### config.mk
export PLATFORM = asap7
export DESIGN_NAME = shift_arbiter
export DESIGN_NICKNAME = d
export VERILOG_FILES = /design/src/rtl/shift_arbiter.sv
export SDC_FILE = /design/constraint.sdc
export NUM_CORES = 1
export LEC_CHECK = 0
export ABC_AREA = 0
export ABC_CLOCK_PERIOD_IN_PS = 210
export BUFFER_PORTS_ARGS = -buffer_cell BUFx2_ASAP7_75t_R
export CORE_ASPECT_RATIO = 0.7
export CORE_MARGIN = 1
export CORE_UTILIZATION = 35
export CORNER = BC
export DETAILED_ROUTE_END_ITERATION = 10
export PLACE_DENSITY = 0.62
export SETUP_SLACK_MARGIN = 2.0
export SLEW_MARGIN = 20
export SYNTH_ARGS = -nofsm -noshare
export SYNTH_HDL_FRONTEND = slang
export SYNTH_SLANG_ARGS = --single-unit
export TNS_END_PERCENT = 20
### constraint.sdc
# times in ps, capacitances in fF
create_clock -name clk -period 210 [get_ports clk]
set_input_delay 42 -clock clk [delete_from_list [all_inputs] [get_ports clk]]
set_output_delay 42 -clock clk [all_outputs]
set_load 3 [all_outputs]
### src/rtl/shift_arbiter.sv
// Two-port request arbiter that serialises shift operations onto one shared
// external shifter. Optional macro SHIFT_ARB_ROL_EN enables op 100 as rotate-left.
module shift_arbiter #(
  parameter bit PRIO_FIXED = 1'b0
) (
  input  logic        clk,
  input  logic        reset,
  input  logic        req0_valid,
  output logic        req0_ready,
  input  logic [2:0]  req0_op,
  input  logic [31:0] req0_data,
  input  logic [4:0]  req0_amt,
  input  logic        req1_valid,
  output logic        req1_ready,
  input  logic [2:0]  req1_op,
  input  logic [31:0] req1_data,
  input  logic [4:0]  req1_amt,
  output logic        rsp0_valid,
  input  logic        rsp0_ready,
  output logic        rsp1_valid,
  input  logic        rsp1_ready,
  output logic [31:0] rsp_data,
  output logic        rsp_err,
  output logic [31:0] sh_data,
  output logic [1:0]  sh_op,
  output logic [4:0]  sh_amt,
  input  logic [31:0] sh_result,
  output logic        busy
);

  typedef enum logic [1:0] {IDLE, EXEC, RESP} state_t;

  state_t      r_state;
  logic        r_port;
  logic        r_last;
  logic [2:0]  r_op;
  logic [31:0] r_data;
  logic [4:0]  r_amt;
  logic [31:0] r_rsp_data;
  logic        r_rsp_err;

  logic        w_live;
  logic        w_rsp_ready;
  logic        w_can;
  logic        w_win;
  logic        w_acc;
  logic [7:0]  w_dec;
  logic        w_legal;
  logic        w_exec;

  // Packs {legal, sh_op, sh_amt}; left shifts are done on the shared shifter
  // as a right shift by the complemented amount.
  function automatic logic [7:0] sh_decode(input logic [2:0] op, input logic [4:0] amt);
    logic [7:0] d;
    d = '0;
    case (op)
      3'b000:  d = {1'b1, 2'b00, ~amt};
      3'b001:  d = {1'b1, 2'b01, amt};
      3'b010:  d = {1'b1, 2'b10, amt};
      3'b011:  d = {1'b1, 2'b11, amt};
`ifdef SHIFT_ARB_ROL_EN
      3'b100:  d = {1'b1, 2'b11, 5'(6'd32 - {1'b0, amt})};
`endif
      default: d = '0;
    endcase
    return d;
  endfunction

  assign w_live      = ~reset;
  assign w_rsp_ready = r_port ? rsp1_ready : rsp0_ready;
  assign w_can       = w_live && ((r_state == IDLE) || ((r_state == RESP) && w_rsp_ready));

  always_comb begin
    if (req0_valid && req1_valid) w_win = PRIO_FIXED ? 1'b0 : ~r_last;
    else                          w_win = ~req0_valid;
  end

  assign w_acc      = w_can & (req0_valid | req1_valid);
  assign req0_ready = w_acc & ~w_win;
  assign req1_ready = w_acc & w_win;

  assign w_dec   = sh_decode(r_op, r_amt);
  assign w_legal = w_dec[7];
  assign w_exec  = w_live && (r_state == EXEC);

  assign sh_data    = w_exec ? r_data : '0;
  assign sh_op      = w_exec ? w_dec[6:5] : '0;
  assign sh_amt     = w_exec ? w_dec[4:0] : '0;
  assign busy       = w_live && (r_state != IDLE);
  assign rsp0_valid = w_live && (r_state == RESP) && ~r_port;
  assign rsp1_valid = w_live && (r_state == RESP) && r_port;
  assign rsp_data   = w_live ? r_rsp_data : '0;
  assign rsp_err    = w_live & r_rsp_err;

  always_ff @(posedge clk) begin
    if (reset) begin
      r_state    <= IDLE;
      r_port     <= 1'b0;
      r_last     <= 1'b1;
      r_rsp_data <= '0;
      r_rsp_err  <= 1'b0;
    end else begin
      if (w_acc) begin
        r_port <= w_win;
        r_last <= w_win;
      end
      case (r_state)
        IDLE: if (w_acc) r_state <= EXEC;
        EXEC: begin
          r_state    <= RESP;
          r_rsp_data <= w_legal ? sh_result : '0;
          r_rsp_err  <= ~w_legal;
        end
        RESP: if (w_rsp_ready) r_state <= w_acc ? EXEC : IDLE;
        default: r_state <= IDLE;
      endcase
    end
  end

  // Request payload is only meaningful once accepted; no reset needed.
  always_ff @(posedge clk) begin
    if (w_acc) begin
      r_op   <= w_win ? req1_op   : req0_op;
      r_data <= w_win ? req1_data : req0_data;
      r_amt  <= w_win ? req1_amt  : req0_amt;
    end
  end

endmodule

==> results.md, run 1 <==
* Port Buf Inserts at 194
* Vias in the first global route at 4,515
* Die boundary height at 12.6 µm
* Top cells by area, synth: DFFHQNx1 40%, AO21x1 12%, NOR2x1 10%, OA21x2 7.6%, AO22x1 7.4%
* Vias post-DR at between 4,000 and 5,000
* Yosys top cell by area: DFFHQNx1
* Via/cell ratio at ~6.4
* WL M4 at 185 µm
* Die X at around 17 µm
* Synth Instances at 456
* Leakage power at 0.0470 µW
* Clk Latency, worst-skew pair at 47 ps
* Ports at 195
* First-pass GRT wire length at 2260 µm
* Min cycle time layout at 232 ps
* Detailed Routing Iterations Pass 1 at 3
* M3 wire length at 591 µm
* Failing checks: setup timing
* Final-layout fill cell count at 836
* Fin. Hold Viols at 0
* CP arrival at approximately 190 ps
* CTS Buf Count at 9
* HP Class: in -> reg
* Number of max-cap violations at 0
* Power per cell area at 22,400 mW/mm²
* H-tree depth at 3
* Worst reg2reg path endpoint: r_op[2]
* Syn-to-layout area delta at 34.5%
* Routability cong. at 0.540
* Hold_ws at 4.77 ps
* Post-DP HPWL at 1090 µm
* CTS root buf: BUFx4
* Peak VDD IR at approximately 0.0054 V
* Ys async rst share at 0
* Final period util at 1.11
* Worst setup margin at -22.4 ps
* Place WS at roughly 12 ps
* Crit path capture type: output port
* Final Skew at roughly 2.6 ps
* Synth unique cells at 22
* Seq/Total Area, Yosys at 0.398
* Core Footprint at around 160 µm²
* Syn_nets at 574
* Number of synthesized register bits at 77
* Synth top area share at 0.398
* Per-cell routed wire length at between 2 and 2.5 µm
* Critical-path maximum fanout at 18
* Overflow after GRT at 0
* Worst Path Required at 168 ps
* Final setup TNS at -598 ps
* Residual DRC at 0
* Post-DP Area at 71.0 µm²
* CP Class: reg -> out
* Post-synth top cells: 80 x AO21x1, 77 x DFFHQNx1, 65 x NOR2x1
* ANT cells at 0
* Post-Layout Cell Count at 730
* Count of pins over their slew limit at 0
* Mapped cell area at 56.4 µm²
* DRT iter0 DRCs at 63
* Largest net degree at the start of global routing at 43
* Fmax at between 4000 and 5000 MHz
* Full die area at 217 µm²
* WHS Path Cells at 2
* R2r worst-path depth at 7
* Nets at ~770
* Global Route Usage Sum at 0.0804
* Placed cell count at roughly 700
* Startpoint Class: register
* RSZ-0062 raised after global routing: true
* Post-Syn Area per Cell at 0.124 µm²
* R2r setup slk at 24 ps
* Routed Antenna Nets at 0
* M2 Wirelength at 615 µm
* Count leader, synth: AO21x1
* Post-Route WL at 1460 µm
* Slew HR at 0.691
* CTS max path bufs at 2
* Worst-Margin Slew at 98.8 ps
* Rows at 39
* Hold Buf Count CTS at 0
* Share of layout cells above drive strength 1 at 0.466
* Hold Startpoint: sh_result[30]
* Final setup fails at 41
* Synth warn at 1
* R2R Path Start: r_port
* Fin area at around 76 µm²
* Worst Hold End: r_rsp_data[30]
* Clk slew on worst S/H paths at between 15 and 20 ps
* Main flop type after synthesis: DFFHQNx1
* Outcome: complete, but fails checks
* CTS sink cnt at 77
* Initial Util at 0.354
* Clock tree from TritonCTS: built
how the worst max path moves through the flow:
stage / cells past startpoint / end / slack [ps] / startpoint
CTS: 4 / sh_data[23] / -20 / r_state[0]
finish: 4 / sh_data[18] / -22 / r_state[0]
global route: 4 / sh_data[16] / -30 / r_state[0]
floorplan: 6 / sh_op[0] / 15 / reset
detailed placement: 4 / rsp_data[7] / 12 / reset
global placement: 6 / req1_ready / 13 / reset
layout by cell type, fill, tap and decap left out, types with 2 or more instances in the layout:
master,count
AND2x2,7
AND2x4,3
AND3x1,41
AND4x2,2
AO21x1,80
AO22x1,32
AOI21x1,2
BUFx2,153
BUFx24,2
BUFx3,53
BUFx4,9
BUFx6f,17
DFFHQNx1,76
INVx1,44
INVx3,2
NAND2x1,3
NAND2x2,2
NOR2x1,65
OA21x2,42
OR3x1,2
XNOR2x2,5
stage by stage:
step / power (µW) / utilization
2_1_floorplan: 1130 / -
3_5_place_dp: 1230 / 0.446
5_1_grt: 1750 / 0.476
3_3_place_gp: 1230 / 0.446
4_1_cts: 1710 / 0.474
6_report: 1700 / 0.476
what timing repair did:
| item | CTS | global route |
|---|---|---|
| endpoints found under the setup margin | 41 | 42 |
| setup buffers | 8 | 2 |
| cloned | 1 | 0 |
| gates resized for setup | 60 | 4 |
| pin swaps | 9 | 3 |
routing by layer:
metal  vias to the layer above  global-route usage  share of wire
M3                         309               0.135           0.40
M2                        2353               0.190           0.42
M6                           0                   0              0
M4                          92              0.0473           0.13
M5                           0              0.0270          0.047
M1                        1909                   -              -
M7                           -                   0              0
state kept, by name, summed over array words and instances, names as in the netlist:
| name | flops |
|---|---|
| r_last | 1 |
| r_rsp_err | 1 |
| r_state | 2 |
| r_amt | 5 |
| r_op | 3 |
| r_port | 1 |
| r_rsp_data | 32 |
| r_data | 32 |
critical path, stage by stage, from the launching register on:
cell and delay (ps):
DFFHQNx2 51, OR3x1 30, BUFx6f 21, NOR2x1 14, BUFx3 17
report_power, final:
part | switching, µW | internal, µW | total (µW)
combinational | 211 | 285 | 496
clock | 207 | 255 | 461
sequential | 56.4 | 687 | 743
area by class of cell:
type | count | area, µm² | area share
Tap cell | 78 | 2.27 | 0.0300
Clock inverter | 3 | 0.248 | 0.00327
Sequential cell | 77 | 22.5 | 0.296
Inverter | 46 | 2.07 | 0.0273
Clock buffer | 13 | 1.98 | 0.0262
Timing Repair Buffer | 222 | 18.2 | 0.240
Multi-Input combinational cell | 291 | 28.5 | 0.377
cell families after synthesis:
| kind of cell | share of synthesized area |
|---|---|
| AOI/OAI and AO/OA | 0.290 |
| xor gates and xnor gates | 0.0142 |
| buffers and inverters | 0.0998 |
| DFF | 0.398 |
| and+or+nand+nor | 0.197 |
Power figures use the tool's default switching activity.
==> run 2: changes to the inputs <==
--- a/config.mk
+++ b/config.mk
@@ -14,6 +14,8 @@
 export CORNER = BC
 export DETAILED_ROUTE_END_ITERATION = 10
 export PLACE_DENSITY = 0.62
+export RECOVER_POWER = 25
+export REMOVE_ABC_BUFFERS = 1
 export SETUP_SLACK_MARGIN = 2.0
 export SLEW_MARGIN = 20
 export SYNTH_ARGS = -nofsm -noshare
==> results.md, run 2 (synthesis results as in run 1) <==
* Core Footprint at 159 µm² (unchanged)
* Post-Route WL at 1460 µm (about the same)
* H-tree depth at 3 (unchanged)
* Crit path capture type: output port
* CTS Buf Count at 9 (unchanged)
* Min cycle time layout at 226 ps (-6.88 ps)
* HP Class: in -> reg
* Biggest regs: r_data x32, r_rsp_data x32, r_amt x5
* Startpoint Class: register
* Slew HR at 0.747 (+0.0562)
* Per-cell routed wire length at 1.99 µm (-0.75%)
* Worst-Margin Slew at 80.8 ps (-18.0 ps)
* CTS max path bufs at 2 (unchanged)
* Worst Path Required at 168 ps (about the same)
* Share of layout cells above drive strength 1 at 0.470 (+0.00335)
* Clock tree from TritonCTS: built
* M3 wire length at 594 µm (+0.51%)
* CTS sink cnt at 77 (unchanged)
* Critical-path maximum fanout at 7 (-11)
* CP arrival at 184 ps (-7 ps)
* Outcome: complete, but fails checks
* Vias post-DR at 4,783 (+2.6%)
* Clk slew on worst S/H paths at 18 ps (about the same)
* Routability cong. at 0.544 (+0.85%)
* CTS root buf: BUFx4
* Post-DP HPWL at 1110 µm (+1.6%)
* Failing checks: setup timing
* Hold_ws at 4.51 ps (-0.262 ps)
* Most common cell after layout, fill and taps aside: BUFx2
* Largest net degree at the start of global routing at 35 (-19%)
* Fin. Hold Viols at 0 (unchanged)
* Die boundary height at 12.6 µm (unchanged)
* Power per cell area at 22,300 mW/mm² (-0.63%)
* Global Route Usage Sum at 0.0820 (+0.00155)
* Vias in the first global route at 4,750 (+5.2%)
* Nets at 772 (+0.92%)
* Port Buf Inserts at 194 (unchanged)
* Final setup fails at 41 (unchanged)
* Fin area at 75.7 µm² (about the same)
* Via/cell ratio at 6.50 (+1.7%)
* Post-DP Area at 71.6 µm² (+0.86%)
* Initial Util at 0.354 (unchanged)
* Final Skew at 2.40 ps (-0.226 ps)
* Detailed Routing Iterations Pass 1 at 4 (+1)
* Final setup TNS at -559 ps (+39.5 ps)
* Syn-to-layout area delta at 34.3% (about the same)
* Overflow after GRT at 0 (unchanged)
* Die X at 17.2 µm (unchanged)
* Count of pins over their slew limit at 0 (unchanged)
* Final period util at 1.07 (-0.0328)
* Routed Antenna Nets at 0 (unchanged)
* ANT cells at 0 (unchanged)
* Leakage power at 0.0464 µW (-1.2%)
* Most frequent cells in the layout: 171 x BUFx2, 80 x AO21x1, 77 x DFFHQNx1
* First-pass GRT wire length at 2300 µm (+1.7%)
* Worst setup margin at -15.6 ps (+6.88 ps)
* Residual DRC at 0 (unchanged)
* CP Class: reg -> out
* M2 Wirelength at 621 µm (+0.98%)
* Fmax at 4430 MHz (+3.1%)
* Number of max-cap violations at 0 (unchanged)
* Clk Latency, worst-skew pair at 47 ps (about the same)
* DRT iter0 DRCs at 68 (+7.9%)
* Rows at 39 (unchanged)
* Full die area at 217 µm² (unchanged)
* WL M4 at 149 µm (-19%)
* Peak VDD IR at 0.00642 V (+19%)
* RSZ-0062 raised after global routing: true
* Ports at 195 (unchanged)
==> run 2: changes by cell type in the layout (fill, tap and decap cells not counted), sizes merged <==
cell  before  now
BUF      235  243
INV       49   47
==> run 2: layout make-up <==
cell class	count	area (µm²)
sequential	77	22.5
fill	875	83.5
timing repair buffer	229	18.4
tap	78	2.27
inverter	46	2.07
clock inverter	1	0.0729
multi-input combinational	291	28.4
clock buffer	14	2.06
==> run 2: what timing repair did <==
| item | in CTS | in global routing |
|---|---|---|
| setup endpoints to repair | 41 | 43 |
| hold endpoints to repair | 0 | 2 |
| setup buffers | 8 | 0 |
| gates cloned | 3 | 0 |
| pin swaps | 3 | 1 |
| resized for setup | 41 | 1 |
| hold buffers | 0 | 2 |
==> run 2: per-stage QoR <==
| step | setup WS (ps) | total power (µW) | utilization | cells |
|---|---|---|---|---|
| 3_5_place_dp | 5.85 | 1240 | 0.450 | 708 |
| 2_1_floorplan | -90.9 | 1100 | - | 414 |
| 6_report | -15.6 | 1690 | 0.476 | 736 |
| 3_3_place_gp | 7.46 | 1240 | 0.450 | 708 |
| 5_1_grt | -25.7 | 1740 | 0.476 | 736 |
| 4_1_cts | -18.4 | 1700 | 0.475 | 734 |
==> run 2: path summary, 6_finish.rpt <==
path,from,endpoint,slack (ps),cells after the start
worst max-delay path,r_state[1],sh_data[19],-16,5
worst min-delay path,sh_result[5],r_rsp_data[5],5,2
worst max register to register,r_state[0],r_data[7],27,6
worst min register to register,r_op[2],r_rsp_err,50,2
==> run 2: worst max-delay path, stage by stage (launching register included) <==
cell and delay, ps:
DFFHQNx1 41, INVx1 12, OR3x2 32, BUFx3 23
NOR2x1 9, BUFx2 17
==> run 2: power by group <==
group	leakage, µW	internal [µW]	switching (µW)
Combinational	0.0327	283	212
Sequential	0.0119	687	57.1
Clock	0.00182	254	194
Total	0.0464	1220	463
==> run 2: metal layers <==
| layer | track usage | part of all wire |
|---|---|---|
| M7 | 0 | 0 |
| M6 | 0 | 0 |
| M5 | 0.0369 | 0.066 |
| M2 | 0.194 | 0.42 |
| M3 | 0.137 | 0.41 |
| M4 | 0.0397 | 0.10 |
